## src/rtl/neuron_pkg.sv

```systemverilog
`default_nettype none
// ============================================================================
// Module      : neuron_pkg
// Description : Shared definitions for the two-input neuron training block:
//               controller state encoding, datapath term-select encodings
//               and default widths/limits.
// Revision    : 1.0 - initial release
// ============================================================================
package neuron_pkg;

    // Default sizing of the training controller.
    localparam int DEF_N_SAMPLES  = 4;
    localparam int DEF_ADDR_W     = 2;
    localparam int DEF_MAX_EPOCHS = 16;
    localparam int DEF_EPOCH_W    = 5;

    // Term selected onto the shared multiply/accumulate path.
    // Encoding 3 is unused.
    localparam logic [1:0] SEL_B  = 2'd0;  // bias term (x = 1)
    localparam logic [1:0] SEL_W1 = 2'd1;  // w1 * x1
    localparam logic [1:0] SEL_W2 = 2'd2;  // w2 * x2

    // Training controller states.
    typedef enum logic [3:0] {
        S_IDLE      = 4'd0,
        S_INIT      = 4'd1,
        S_ACC_B     = 4'd2,
        S_ACC_W1    = 4'd3,
        S_ACC_W2    = 4'd4,
        S_CHECK     = 4'd5,
        S_UPD_B     = 4'd6,
        S_UPD_W1    = 4'd7,
        S_UPD_W2    = 4'd8,
        S_NEXT      = 4'd9,
        S_EPOCH_END = 4'd10,
        S_FINISH    = 4'd11
    } state_t;

endpackage : neuron_pkg
`default_nettype wire

```

## src/rtl/neuron_train_counter.sv

```systemverilog
`default_nettype none
// ============================================================================
// Module      : neuron_train_counter
// Description : Sample-address and epoch counters for the training
//               controller. Clear has priority over increment. The address
//               counter saturates at N_SAMPLES-1 so it can never index past
//               the sample store.
// Ports       : clk, rst          - clock, synchronous active-high reset
//               i_addr_clr/inc    - sample address clear / increment
//               i_epoch_clr/inc   - epoch counter clear / increment
//               o_addr, o_epoch   - current counter values
//               o_addr_last       - address is the last sample of an epoch
//               o_epoch_last      - one more epoch reaches MAX_EPOCHS
// Revision    : 1.0 - initial release
// ============================================================================
module neuron_train_counter
    import neuron_pkg::*;
#(
    parameter int N_SAMPLES  = DEF_N_SAMPLES,
    parameter int ADDR_W     = DEF_ADDR_W,
    parameter int MAX_EPOCHS = DEF_MAX_EPOCHS,
    parameter int EPOCH_W    = DEF_EPOCH_W
) (
    input  logic               clk,
    input  logic               rst,
    input  logic               i_addr_clr,
    input  logic               i_addr_inc,
    input  logic               i_epoch_clr,
    input  logic               i_epoch_inc,
    output logic [ADDR_W-1:0]  o_addr,
    output logic [EPOCH_W-1:0] o_epoch,
    output logic               o_addr_last,
    output logic               o_epoch_last
);

    localparam logic [ADDR_W-1:0]  c_ADDR_LAST  = ADDR_W'(N_SAMPLES - 1);
    localparam logic [EPOCH_W-1:0] c_EPOCH_LAST = EPOCH_W'(MAX_EPOCHS - 1);

    logic [ADDR_W-1:0]  r_addr;
    logic [EPOCH_W-1:0] r_epoch;
    logic               w_addr_last;

    assign w_addr_last = (r_addr == c_ADDR_LAST);

    always_ff @(posedge clk) begin
        if (rst) begin
            r_addr <= '0;
        end else if (i_addr_clr) begin
            r_addr <= '0;
        end else if (i_addr_inc && !w_addr_last) begin
            r_addr <= r_addr + 1'b1;
        end
    end

    always_ff @(posedge clk) begin
        if (rst) begin
            r_epoch <= '0;
        end else if (i_epoch_clr) begin
            r_epoch <= '0;
        end else if (i_epoch_inc) begin
            r_epoch <= r_epoch + 1'b1;
        end
    end

    assign o_addr       = r_addr;
    assign o_epoch      = r_epoch;
    assign o_addr_last  = w_addr_last;
    // epoch + 1 == MAX_EPOCHS, evaluated before the increment lands
    assign o_epoch_last = (r_epoch == c_EPOCH_LAST);

endmodule : neuron_train_counter
`default_nettype wire

```

## src/rtl/neuron_train_sequencer.sv

```systemverilog
`default_nettype none
// ============================================================================
// Module      : neuron_train_sequencer
// Description : Training controller for the two-input neuron datapath.
//               Walks the sample store by address; for each sample it
//               accumulates bias, w1*x1 and w2*x2 into y_in, checks the
//               datapath's sign-mismatch flag and, on mismatch, issues the
//               bias/w1/w2 update strobes. Stops when an epoch is
//               mismatch-free or the epoch limit is reached.
// Ports       : clk, rst     - clock, synchronous active-high reset
//               start        - begin training (sampled in IDLE only)
//               mismatch     - datapath sign mismatch (sampled in CHECK only)
//               addr         - sample store index
//               init_regs    - clear b/w1/w2
//               acc_clr      - y_in loads instead of accumulating
//               sel_term     - term select (SEL_B/SEL_W1/SEL_W2)
//               ld_yin       - y_in load strobe
//               ld_b/w1/w2   - weight update strobes
//               ready        - idle, accepting start
//               done         - one-cycle end-of-training pulse
//               converged    - last run ended on an error-free epoch
//               epoch        - epochs completed in current/last run
// Revision    : 1.0 - initial release
// ============================================================================
module neuron_train_sequencer
    import neuron_pkg::*;
#(
    parameter int N_SAMPLES  = DEF_N_SAMPLES,
    parameter int ADDR_W     = DEF_ADDR_W,
    parameter int MAX_EPOCHS = DEF_MAX_EPOCHS,
    parameter int EPOCH_W    = DEF_EPOCH_W
) (
    input  logic               clk,
    input  logic               rst,
    input  logic               start,
    input  logic               mismatch,
    output logic [ADDR_W-1:0]  addr,
    output logic               init_regs,
    output logic               acc_clr,
    output logic [1:0]         sel_term,
    output logic               ld_yin,
    output logic               ld_b,
    output logic               ld_w1,
    output logic               ld_w2,
    output logic               ready,
    output logic               done,
    output logic               converged,
    output logic [EPOCH_W-1:0] epoch
);

    state_t r_state;
    state_t w_state_nxt;

    logic r_err_flag;
    logic r_converged;

    logic w_addr_clr;
    logic w_addr_inc;
    logic w_epoch_clr;
    logic w_epoch_inc;
    logic w_addr_last;
    logic w_epoch_last;
    logic w_err_set;
    logic w_err_clr;
    logic w_conv_set;
    logic w_conv_clr;

    neuron_train_counter #(
        .N_SAMPLES  (N_SAMPLES),
        .ADDR_W     (ADDR_W),
        .MAX_EPOCHS (MAX_EPOCHS),
        .EPOCH_W    (EPOCH_W)
    ) u_counter (
        .clk          (clk),
        .rst          (rst),
        .i_addr_clr   (w_addr_clr),
        .i_addr_inc   (w_addr_inc),
        .i_epoch_clr  (w_epoch_clr),
        .i_epoch_inc  (w_epoch_inc),
        .o_addr       (addr),
        .o_epoch      (epoch),
        .o_addr_last  (w_addr_last),
        .o_epoch_last (w_epoch_last)
    );

    // State register. Reset abandons any in-flight update sequence; the
    // datapath registers are left alone until the next INIT.
    always_ff @(posedge clk) begin
        if (rst) begin
            r_state <= S_IDLE;
        end else begin
            r_state <= w_state_nxt;
        end
    end

    // Next-state and Moore outputs.
    always_comb begin
        w_state_nxt = r_state;
        init_regs   = 1'b0;
        acc_clr     = 1'b0;
        sel_term    = SEL_B;
        ld_yin      = 1'b0;
        ld_b        = 1'b0;
        ld_w1       = 1'b0;
        ld_w2       = 1'b0;
        ready       = 1'b0;
        done        = 1'b0;
        w_addr_clr  = 1'b0;
        w_addr_inc  = 1'b0;
        w_epoch_clr = 1'b0;
        w_epoch_inc = 1'b0;
        w_err_set   = 1'b0;
        w_err_clr   = 1'b0;
        w_conv_set  = 1'b0;
        w_conv_clr  = 1'b0;

        case (r_state)
            S_IDLE: begin
                ready = 1'b1;
                if (start) begin
                    w_state_nxt = S_INIT;
                end
            end
            S_INIT: begin
                init_regs   = 1'b1;
                w_addr_clr  = 1'b1;
                w_epoch_clr = 1'b1;
                w_err_clr   = 1'b1;
                w_conv_clr  = 1'b1;
                w_state_nxt = S_ACC_B;
            end
            S_ACC_B: begin
                acc_clr     = 1'b1;
                sel_term    = SEL_B;
                ld_yin      = 1'b1;
                w_state_nxt = S_ACC_W1;
            end
            S_ACC_W1: begin
                sel_term    = SEL_W1;
                ld_yin      = 1'b1;
                w_state_nxt = S_ACC_W2;
            end
            S_ACC_W2: begin
                sel_term    = SEL_W2;
                ld_yin      = 1'b1;
                w_state_nxt = S_CHECK;
            end
            S_CHECK: begin
                if (mismatch) begin
                    w_err_set   = 1'b1;
                    w_state_nxt = S_UPD_B;
                end else begin
                    w_state_nxt = S_NEXT;
                end
            end
            S_UPD_B: begin
                ld_b        = 1'b1;
                w_state_nxt = S_UPD_W1;
            end
            S_UPD_W1: begin
                ld_w1       = 1'b1;
                w_state_nxt = S_UPD_W2;
            end
            S_UPD_W2: begin
                ld_w2       = 1'b1;
                w_state_nxt = S_NEXT;
            end
            S_NEXT: begin
                if (w_addr_last) begin
                    w_state_nxt = S_EPOCH_END;
                end else begin
                    w_addr_inc  = 1'b1;
                    w_state_nxt = S_ACC_B;
                end
            end
            S_EPOCH_END: begin
                w_epoch_inc = 1'b1;
                if (!r_err_flag) begin
                    w_conv_set  = 1'b1;
                    w_state_nxt = S_FINISH;
                end else if (w_epoch_last) begin
                    w_conv_clr  = 1'b1;
                    w_state_nxt = S_FINISH;
                end else begin
                    w_err_clr   = 1'b1;
                    w_addr_clr  = 1'b1;
                    w_state_nxt = S_ACC_B;
                end
            end
            S_FINISH: begin
                done        = 1'b1;
                w_state_nxt = S_IDLE;
            end
            default: begin
                w_state_nxt = S_IDLE;
            end
        endcase
    end

    // Per-epoch error flag and sticky convergence result.
    always_ff @(posedge clk) begin
        if (rst) begin
            r_err_flag  <= 1'b0;
            r_converged <= 1'b0;
        end else begin
            if (w_err_clr) begin
                r_err_flag <= 1'b0;
            end else if (w_err_set) begin
                r_err_flag <= 1'b1;
            end
            if (w_conv_clr) begin
                r_converged <= 1'b0;
            end else if (w_conv_set) begin
                r_converged <= 1'b1;
            end
        end
    end

    assign converged = r_converged;

endmodule : neuron_train_sequencer
`default_nettype wire

```

## config.mk

```make
export PLATFORM = asap7
export DESIGN_NAME = neuron_train_sequencer
export DESIGN_NICKNAME = d
export VERILOG_FILES = /design/src/rtl/neuron_pkg.sv /design/src/rtl/neuron_train_counter.sv /design/src/rtl/neuron_train_sequencer.sv
export SDC_FILE = /design/constraint.sdc
export NUM_CORES = 1
export LEC_CHECK = 0
export BUFFER_PORTS_ARGS = -buffer_cell BUFx2_ASAP7_75t_R
export CELL_PAD_IN_SITES_DETAIL_PLACEMENT = 1
export CELL_PAD_IN_SITES_GLOBAL_PLACEMENT = 2
export CORE_MARGIN = 1.2
export CORE_UTILIZATION = 35
export CORNER = WC
export DETAILED_ROUTE_END_ITERATION = 10
export PLACE_DENSITY_LB_ADDON = 0.1
export SLEW_MARGIN = 25
export SYNTH_ARGS = -nofsm -noshare
export SYNTH_HDL_FRONTEND = slang
export SYNTH_SLANG_ARGS = --single-unit
```

## constraint.sdc

```tcl
# times in ps, capacitances in fF
create_clock -name clk -period 545 [get_ports clk]
set_input_delay 109 -clock clk [delete_from_list [all_inputs] [get_ports clk]]
set_output_delay 109 -clock clk [all_outputs]
set_load 0.5 [all_outputs]
```

### Word level (Yosys, flattened, before mapping)

Cells that the tools add are included.

| cells by class | value |
|---|---|
| add/subtract/negate cells | 2 |
| reductions and logical operators | 7 |
| multiplexer cells | 28 |
| equal/unequal tests | 14 |

Operators by type and width:

| cell | number |
|---|---|
| case mux 4 bit (11 select lines) | 1 |
| two-way mux 4 bit | 5 |
| two-way mux 1 bit | 19 |
| == test 4 x 3 -> 1 bit (second input constant) | 4 |
| == test 4 bit (second input constant) | 4 |
| == test 4 x 2 -> 1 bit (second input constant) | 2 |
| OR reduction 2 bit | 3 |
| adder 5 x 1 -> 5 bit (second input constant) | 1 |
| == test 5 x 4 -> 1 bit (second input constant) | 1 |
| == test 4 x 1 -> 1 bit (second input constant) | 1 |
| zero test 4 bit | 1 |
| case mux 1 bit (2 select lines) | 2 |
| case mux 2 bit (2 select lines) | 1 |
| OR reduction 3 bit | 1 |
| adder 2 x 1 -> 2 bit (second input constant) | 1 |
| == test 2 bit (second input constant) | 1 |
| != test 2 bit (second input constant) | 1 |
| logical AND 1 bit | 1 |
| zero test 1 bit | 1 |

| storage, ports and cells | value |
|---|---|
| register bits after elaboration | 13 |
| output and inout port bits | 18 |
| logic and storage cells | 56 |

### Longest topological paths before layout

Gate-level depths: netlist of run 1.

| logic depth | value |
|---|---|
| depth in word-level cells | 5 |
| mapped depth | 6 |

### Cells and area by module

Synthesis of run 1 repeated with hierarchy kept, for this count alone.

| second synthesis, totals | value |
|---|---|
| cells, all modules | 107 |
| area, all modules | 12.174 um2 |

Modules (own cells, without submodules):

| module | area each (um2) | cells each | times used |
|---|---|---|---|
| neuron_train_sequencer | 7.144 | 65 | 1 |
| neuron_train_counter | 5.030 | 42 | 1 |

### Worst setup path after synthesis of run 1

No wires, ideal clock.

| timing path | value |
|---|---|
| path kind | reg2out |
| start point | register r_state[2] |
| end point | output port ld_yin |
| arrival | 246.8 ps |
| setup slack | 189.2 ps |
| stages on the path, launching flop included | 6 |
| data required time | 436.0 ps |
| path through | DFFHQNx1 BUFx6f INVx1 AND3x1 AO21x1 AND2x2 |

| between the ends | value |
|---|---|
| word-level cells in the longest chain between the ends | 3 |
| elaborated cells between the ends (all ways) | 5 |
| classes of those cells | 3 x eq/ne; 1 x mux; 1 x reduce/logical |

RTL lines:

| element | RTL line | text |
|---|---|---|
| from (decl) | neuron_train_sequencer.sv:51 | `state_t r_state;` |
| from (signal assigned) | neuron_train_sequencer.sv:92 | `r_state <= w_state_nxt;` |
| == test 4 x 3 -> 1 bit or == test 4 x 2 -> 1 bit (tied branches) | neuron_train_sequencer.sv:117 | `case (r_state)` |
| OR reduction 3 bit (no source line) (*) | - |  |
| two-way mux 1 bit (*) | neuron_train_sequencer.sv:117 |  |
| to (decl) | neuron_train_sequencer.sv:41 | `output logic ld_yin,` |

Mark *: on every way between the ends. The rest lies on a longest branch, timed or not.

### Worst setup path in the final report of run 1

| timing path | value |
|---|---|
| start point | register r_state[1] |
| end point | output port ld_yin |

The elaborated chain is that of the path after synthesis.

==> flow_summary.ini, run 1 <==
[finish]
area.growth.synth_to_final_pct = 19.63
num_antenna_cells = 0
mostFrequentLayoutCell = BUFx2_ASAP7_75t_R
final_cell_mix = 26 x BUFx2_ASAP7_75t_R, 17 x AND3x1_ASAP7_75t_R, 15 x INVx1_ASAP7_75t_R
final_cells = 162
fin_area_um2 = 14.30
num-fill-cells = 245
final_core_utilization_pct = 43.66
drive_gt1_share_pct = 37.50
fin_nets = 125

[die]
core_um2 = 32.76
effective_utilization_at_floorplan_pct = 36.49
die-height_um = 8.244
io-pin-count = 22
floorplan.rows = 21
floorplan.die.width_um = 8.244
fp.dieArea_um2 = 67.96

[setup_path]
worst_path_depth = 4
reg2reg_from = r_state[0]
critPathMaxStageDelay_ps = 151
critPathLaunchType = flip-flop
cp_cell_sequence = INVx1 > AO21x1 > AND2x2 > BUFx2
cp_data_required_time_ps = 436
cp_num_buf_inv = 2
critical_path.reg2reg.endpoint = u_counter.o_epoch[4]
data_arrival_at_the_endpoint_of_the_critical_path_ps = 380
worst-r2r-setup-slack_ps = 149
slowest_stage = DFFHQNx1_ASAP7_75t_R
critical-path-top-delay-family = flip-flops
critPathKind = reg -> out
worst_r2r_path_depth = 4
crit_path_end_kind = output port
path_max_fanout = 13

[power]
p_per_area_mw_per_mm2 = 3245
leakage_nw = 193.8
post-layout-total-power_mw = 0.04641
max-vdd-ir-drop_uv = 1402

[flow_run]
timing.max_cap.violations = 0

[logic_synthesis]
synth_warnings = 1
postSynthNetCount = 105
post_synth_instance_area_um2 = 11.96
syn-instance-count = 101
synthDominantAreaCellType = DFFHQNx1_ASAP7_75t_R
netlist-cell-type-count = 26
synth-seq-cells = 13
ys_seq_area_share_pct = 31.71
synth_area_per_cell_um2 = 0.1184
synthDominantCellAreaShare_pct = 31.71
post_synth_main_area_contributors = DFFHQNx1_ASAP7_75t_R 32%, AND3x1_ASAP7_75t_R 12%, INVx1_ASAP7_75t_R 5.5%

[detailed_routing]
post_drt_wl_per_cell_um = 1.562
drt-total-wl_um = 253
avgViaCountPerCell = 5.778
detailroute.via_count = 936
drt.antenna.violating_nets = 0
detail_route.iter0.violations = 24
drt_pre_antenna_iters = 2
post-route-drc-count = 0

[sta]
final.period_utilization_pct = 89.69
finalClockSkew_ps = 4.094
hold_viol_final = 0
finalMaxSlewViolations = 0
worst_slew_pin_slew_ps = 189.4
grt_setup_unrepaired = false
report.final.setup_viol = 0
final_period_minus_worst_setup_slack_ps = 488.8
timing.max_slew.rel_slack_pct = 40.82
fmax_mhz = 2046
finalSetupTns_ps = 0

[min_path]
timing.hold.worst.class = in -> reg
worst_hold_path.num_cells = 3
hold_endpoint = r_state[1]
hp-start = rst

[grt]
grt_max_degree = 15
global_route.usage.total_pct = 4.829
grt_pass1_vias = 900
globalRouteOverflowTotal = 0
grt_first_pass_wirelength_um = 417

[clock_tree]
worst_setup_hold_path_clk_slew_ps = 39
count_of_hold_fix_buffers_inserted_at_cts = 0
cts-htree-levels = 1
insertion_delay_ps = 62
cts_made_buffers = 3
clock_sink_count = 13
post_cts.resized_instances = 0
clock-root-buffer = BUFx2_ASAP7_75t_R
buffer_count_from_post_cts_setup_fixing = 0
tritoncts = done
clock_tree.buffer_depth = 2

[placement]
post-dp-hpwl_um = 194.6
place.gp.congestion = 0.4516
numPortBuffers = 21
numPlacedInstances = 158
dp_area_um2 = 14.01

[status]
outcome = finished, final reports clean
==> routing by layer <==
metal	track usage, %	vias to the layer above	wire (um)
M3	8.318	53	109
M7	0	-	0
M5	1.961	0	11
M1	-	379	-
M4	2.133	17	22
M2	11.41	487	110
M6	0	0	0
==> cell type report <==
cell class	count	area (um^2)	area share [%]
Clock buffer	4	0.2916	2.039
Inverter	15	0.6561	4.587
Multi-Input combinational cell	66	6.736	47.09
Sequential cell	13	3.791	26.50
Tap cell	42	1.225	8.563
Timing Repair Buffer	22	1.604	11.21
==> per-stage QoR <==
step	setup slack [ps]	hold slack (ps)
3_5_place_dp	133.6	110.1
3_3_place_gp	131.2	108.2
5_1_grt	37.66	85.91
6_report	56.20	88.88
4_1_cts	54.71	87.25
2_1_floorplan	189.2	104.5
==> flip-flops by register name, summed over array words and instances (netlist names) <==
| register | cells |
|---|---|
| converged | 1 |
| r_err_flag | 1 |
| r_state | 4 |
| u_counter.o_addr | 2 |
| u_counter.o_epoch | 5 |
==> report_power, final <==
group          leakage, nW  switching [mW]  internal [mW]
Sequential            33.1         0.00183         0.0228
Combinational          157         0.00379        0.00444
Clock                 3.77         0.00760        0.00579
Total                  194          0.0132         0.0330
==> worst min-delay path, cell delays in order <==
cell and delay, ps:
BUFx2_ASAP7_75t_R 26, AOI21x1_ASAP7_75t_R 16, OA21x2_ASAP7_75t_R 25
==> synthesized netlist by cell type <==
cell type             instances
AND2x2_ASAP7_75t_R            6
AND2x4_ASAP7_75t_R            1
AND3x1_ASAP7_75t_R           17
AND4x1_ASAP7_75t_R            1
AND5x1_ASAP7_75t_R            1
AO21x1_ASAP7_75t_R            6
AO32x1_ASAP7_75t_R            1
AOI21x1_ASAP7_75t_R           5
AOI22x1_ASAP7_75t_R           1
BUFx2_ASAP7_75t_R             1
BUFx3_ASAP7_75t_R             3
BUFx6f_ASAP7_75t_R            3
DFFHQNx1_ASAP7_75t_R         13
INVx1_ASAP7_75t_R            15
NAND2x1_ASAP7_75t_R           2
NAND2x2_ASAP7_75t_R           1
NOR2x1_ASAP7_75t_R            6
NOR2x2_ASAP7_75t_R            1
OA211x2_ASAP7_75t_R           3
OA21x2_ASAP7_75t_R            5
OR3x1_ASAP7_75t_R             1
OR4x1_ASAP7_75t_R             2
OR5x1_ASAP7_75t_R             3
XNOR2x1_ASAP7_75t_R           1
XNOR2x2_ASAP7_75t_R           1
XOR2x2_ASAP7_75t_R            1
==> cells by family (layout without fill, tap and decap cells) <==
| family | after synthesis | after routing | share of synthesized area [%] |
|---|---|---|---|
| flip-flops | 13 | 13 | 31.71 |
| buffers and inverters | 22 | 41 | 11.95 |
| AND/OR/NAND/NOR | 42 | 42 | 33.54 |
| XOR/XNOR | 3 | 3 | 4.146 |
| AO/OA/AOI/OAI | 21 | 21 | 18.66 |
==> worst max-delay path by stage <==
stage | to | from | slack (ps)
floorplan | ld_yin | r_state[2] | 189
global placement | ld_yin | r_state[1] | 131
detailed placement | ld_yin | r_state[1] | 134
CTS | ld_yin | r_state[1] | 55
global route | ld_yin | r_state[1] | 38
finish | ld_yin | r_state[1] | 56
Power figures use the tool's default switching activity.
==> inputs of run 2 (changes only) <==
--- a/config.mk
+++ b/config.mk
@@ -5,7 +5,7 @@
 export SDC_FILE = /design/constraint.sdc
 export NUM_CORES = 1
 export LEC_CHECK = 0
-export BUFFER_PORTS_ARGS = -buffer_cell BUFx2_ASAP7_75t_R
+export BUFFER_PORTS_ARGS = -buffer_cell BUFx3_ASAP7_75t_R
 export CELL_PAD_IN_SITES_DETAIL_PLACEMENT = 1
 export CELL_PAD_IN_SITES_GLOBAL_PLACEMENT = 2
 export CORE_MARGIN = 1.2
==> flow_summary.ini, run 2 (same netlist as run 1, synthesis figures left out) <==
[clock_tree]
clock-root-buffer = BUFx2_ASAP7_75t_R
post_cts.resized_instances = 0
insertion_delay_ps = 62
cts_made_buffers = 3
count_of_hold_fix_buffers_inserted_at_cts = 0
buffer_count_from_post_cts_setup_fixing = 0
tritoncts = done
clock_sink_count = 13
cts-htree-levels = 1
clock_tree.buffer_depth = 2
worst_setup_hold_path_clk_slew_ps = 37

[detailed_routing]
detailroute.via_count = 926
post-route-drc-count = 0
avgViaCountPerCell = 5.716
drt-total-wl_um = 250
detail_route.iter0.violations = 24
drt_pre_antenna_iters = 2
drt.antenna.violating_nets = 0
post_drt_wl_per_cell_um = 1.543

[finish]
drive_gt1_share_pct = 37.50
num-fill-cells = 246
final_cells = 162
largest_reg_flops = 5
fin_nets = 125
mostFrequentLayoutCell = BUFx3_ASAP7_75t_R
num_antenna_cells = 0
area.growth.synth_to_final_pct = 22.19
final_cell_mix = 21 x BUFx3_ASAP7_75t_R, 17 x AND3x1_ASAP7_75t_R, 15 x INVx1_ASAP7_75t_R
fin_area_um2 = 14.61
final_core_utilization_pct = 44.59

[die]
die-height_um = 8.244
io-pin-count = 22
fp.dieArea_um2 = 67.96
effective_utilization_at_floorplan_pct = 36.49
floorplan.rows = 21
core_um2 = 32.76
floorplan.die.width_um = 8.244

[grt]
global_route.usage.total_pct = 4.891
grt_pass1_vias = 917
grt_max_degree = 15
globalRouteOverflowTotal = 0
m3_routing_resource_usage_after_global_routing_pct = 8.551
grt_util_m4_pct = 2.255
grt_first_pass_wirelength_um = 422
m2_usage_pct = 10.95
globalRoute.busiestLayer = M2

[sta]
final.period_utilization_pct = 88.11
postLayoutSetupSlackWorst_ps = 64.79
finalMaxSlewViolations = 0
fin_hold_ws_ps = 85.42
finalClockSkew_ps = 4.272
fmax_mhz = 2082
report.final.setup_viol = 0
final_period_minus_worst_setup_slack_ps = 480.2
hold_viol_final = 0
worst_slew_pin_slew_ps = 183.2
timing.max_slew.rel_slack_pct = 42.74
grt_setup_unrepaired = false
finalSetupTns_ps = 0

[min_path]
timing.hold.worst.class = in -> reg

[placement]
post-dp-hpwl_um = 196.7
dp_area_um2 = 14.32
place_worst_setup_slack_ps = 140.4
place.gp.congestion = 0.4520
numPlacedInstances = 158
numPortBuffers = 21

[power]
leakage_nw = 213.8
clk_network_pwr_share_pct = 28.1
cell_internal_pwr_mw = 0.03347
post-layout-total-power_mw = 0.04667
pwr-share-comb_pct = 19.3
p_per_area_mw_per_mm2 = 3195
seq_power_share_pct = 52.6
power.switching_mw = 0.01299
max-vdd-ir-drop_uv = 1705
netSwitchingFraction_pct = 27.82

[setup_path]
cp_cell_sequence = INVx1 > AND3x1 > AO21x1 > AND2x2 > BUFx3
worst-r2r-setup-slack_ps = 152
crit_path_end_kind = output port
path_max_fanout = 9
slowest_stage = DFFHQNx1_ASAP7_75t_R
data_arrival_at_the_endpoint_of_the_critical_path_ps = 371
cp_data_required_time_ps = 436
critPathKind = reg -> out
critPathMaxStageDelay_ps = 123
critPathLaunchType = flip-flop

[flow_run]
timing.max_cap.violations = 0

[status]
outcome = finished, final reports clean
[run 2: cell count changes in the layout (fill, tap and decap cells not counted)]
cell	delta
BUFx2_ASAP7_75t_R	-21
BUFx3_ASAP7_75t_R	+21
[run 2: final cells by class]
| type | instances | area (um^2) | area share [%] |
|---|---|---|---|
| clock buffer | 4 | 0.2916 | 1.996 |
| inverter | 15 | 0.6561 | 4.491 |
| multi-input combinational | 66 | 6.736 | 46.11 |
| sequential | 13 | 3.791 | 25.95 |
| tap | 42 | 1.225 | 8.383 |
| timing repair buffer | 22 | 1.910 | 13.07 |
[run 2: power groups by stage]
stage               sequential [mW]  combinational [mW]  clock [mW]
finish                       0.0245             0.00901      0.0131
global route                 0.0246             0.00959      0.0144
CTS                          0.0245             0.00909      0.0134
detailed placement           0.0255             0.00907           0
global placement             0.0255             0.00902           0
floorplan                    0.0244             0.00823           0
[run 2: final timing paths]
path               from              endpoint  cells past startpoint
max reg2reg  r_state[0]  u_counter.o_epoch[4]                      4
min                 rst            r_state[2]                      3
max          r_state[2]                ld_yin                      5
min reg2reg   converged             converged                      2
[run 2: worst max-delay path: cells and delay by family, from the launching register on]
kind,cells,cell delay (ps)
simple gates,2,79
buf+inv,2,82
compound gates,1,25
flops,1,123
[run 2: metal layers]
layer	share of wire (%)	wire (um)
M7	0	0
M2	44	109
M6	0	0
M4	8.4	21
M5	5.2	13
M3	42	106
==> inputs of run 3 (changes only) <==
--- a/config.mk
+++ b/config.mk
@@ -6,13 +6,10 @@
 export NUM_CORES = 1
 export LEC_CHECK = 0
 export BUFFER_PORTS_ARGS = -buffer_cell BUFx3_ASAP7_75t_R
-export CELL_PAD_IN_SITES_DETAIL_PLACEMENT = 1
-export CELL_PAD_IN_SITES_GLOBAL_PLACEMENT = 2
 export CORE_MARGIN = 1.2
-export CORE_UTILIZATION = 35
+export CORE_UTILIZATION = 40
 export CORNER = WC
 export DETAILED_ROUTE_END_ITERATION = 10
-export PLACE_DENSITY_LB_ADDON = 0.1
 export SLEW_MARGIN = 25
 export SYNTH_ARGS = -nofsm -noshare
 export SYNTH_HDL_FRONTEND = slang
==> flow_summary.ini, run 3 (same netlist as run 1, synthesis figures left out) <==
[status]
outcome = finished, final reports clean

[power]
post-layout-total-power_mw = 0.04641
max-vdd-ir-drop_uv = 1421
p_per_area_mw_per_mm2 = 3202
leakage_nw = 213.8

[setup_path]
reg2reg_from = r_state[0]
cp_num_buf_inv = 1
path_common_cell = AND2x2_ASAP7_75t_R
data_arrival_at_the_endpoint_of_the_critical_path_ps = 367
slowest_stage = DFFHQNx1_ASAP7_75t_R
path_max_fanout = 14
crit_path_end_kind = output port
critPathLaunch = r_state[0]
cp_data_required_time_ps = 436
critical-path-top-delay-family = flip-flops
critPathMaxStageDelay_ps = 158
critPathLaunchType = flip-flop
critPathKind = reg -> out
cp_cell_sequence = AND2x2 > AND2x2 > BUFx3

[die]
fp.dieArea_um2 = 61.89
floorplan.rows = 19
floorplan.die.width_um = 7.867
effective_utilization_at_floorplan_pct = 43.16
die-height_um = 7.867
io-pin-count = 22
core_um2 = 27.70

[clock_tree]
clock_sink_count = 13
post_cts.resized_instances = 0
clock-root-buffer = BUFx2_ASAP7_75t_R
buffer_count_from_post_cts_setup_fixing = 0
cts-htree-levels = 1
cts_made_buffers = 3
tritoncts = done
insertion_delay_ps = 62
clock_tree.buffer_depth = 2
count_of_hold_fix_buffers_inserted_at_cts = 0
worst_setup_hold_path_clk_slew_ps = 39

[detailed_routing]
drt-total-wl_um = 224
avgViaCountPerCell = 5.880
post-route-drc-count = 0
drt_pre_antenna_iters = 2
detailroute.via_count = 929
post_drt_wl_per_cell_um = 1.418
detail_route.iter0.violations = 39
drt.antenna.violating_nets = 0

[sta]
finalMaxSlewViolations = 0
finalSetupTns_ps = 0
timing.max_slew.rel_slack_pct = 43.43
worst_slew_pin_slew_ps = 181.0
hold_viol_final = 0
postLayoutSetupSlackWorst_ps = 68.78
fmax_mhz = 2100
final.period_utilization_pct = 87.38
grt_setup_unrepaired = false
final_period_minus_worst_setup_slack_ps = 476.2
report.final.setup_viol = 0
finalClockSkew_ps = 5.536

[placement]
dp_area_um2 = 14.20
numPortBuffers = 21
post-dp-hpwl_um = 174.9
place.gp.congestion = 0.4555
place_worst_setup_slack_ps = 146.6

[finish]
num_antenna_cells = 0
num-fill-cells = 169
drive_gt1_share_pct = 37.50
fin_area_um2 = 14.49
final_core_utilization_pct = 52.32
fin_nets = 125
largest_reg_flops = 5
final_cell_mix = 21 x BUFx3_ASAP7_75t_R, 17 x AND3x1_ASAP7_75t_R, 15 x INVx1_ASAP7_75t_R
area.growth.synth_to_final_pct = 21.22
mostFrequentLayoutCell = BUFx3_ASAP7_75t_R

[grt]
grt_first_pass_wirelength_um = 381
globalRouteOverflowTotal = 0
grt_max_degree = 15
global_route.usage.total_pct = 4.875
grt_pass1_vias = 856

[min_path]
timing.hold.worst.class = in -> reg
hp-start = rst

[flow_run]
timing.max_cap.violations = 0
==> run 3: cell counts in the layout (fill, tap and decap cells not counted) <==
Identical to the previous run, type by type.
==> run 3: worst paths after layout <==
path                           to  slack, ps  depth (start not counted)
max                         ready         69                          3
max reg2reg  u_counter.o_epoch[4]        155                          4
min                    r_state[2]         83                          3
min reg2reg             converged        108                          2
==> run 3: power by group <==
part / leakage (nW) / internal [mW] / switching (mW)
Sequential: 33.1 / 0.0228 / 0.00163
Clock: 3.77 / 0.00579 / 0.00719
Combinational: 177 / 0.00489 / 0.00390
Total: 214 / 0.0335 / 0.0127
==> run 3: final cells by class <==
cell class / instances / area (um^2) / area share (%)
inverter: 15 / 0.6561 / 4.527
tap: 38 / 1.108 / 7.646
timing repair buffer: 22 / 1.910 / 13.18
sequential: 13 / 3.791 / 26.16
multi-input combinational: 66 / 6.736 / 46.48
clock buffer: 4 / 0.2916 / 2.012
==> run 3: worst reg2reg max path, stage delays in order, from the launching register on <==
cell,delay [ps]
DFFHQNx1_ASAP7_75t_R,158
AND2x2_ASAP7_75t_R,77
AND4x1_ASAP7_75t_R,68
XNOR2x2_ASAP7_75t_R,61
AND2x2_ASAP7_75t_R,29
==> run 3: per-layer routing <==
metal  share of wire, %  GRT usage [%]  wire length [um]  vias to the layer above
M5                  4.5          1.412                10                        0
M4                  9.4          2.548                21                       15
M6                    0              0                 0                        0
M7                    0              0                 0                        -
M3                   42          8.176                94                       53
M2                   43          11.95                97                      481
M1                    -              -                 -                      380
==> run 3: per-stage QoR <==
step | cells | hold WS [ps]
final | 158 | 82.81
after global routing | 158 | 80.56
after CTS | 158 | 82.13
after detailed placement | 154 | 109.3
after global placement | 154 | 108.4
after floorplan | 101 | 104.5
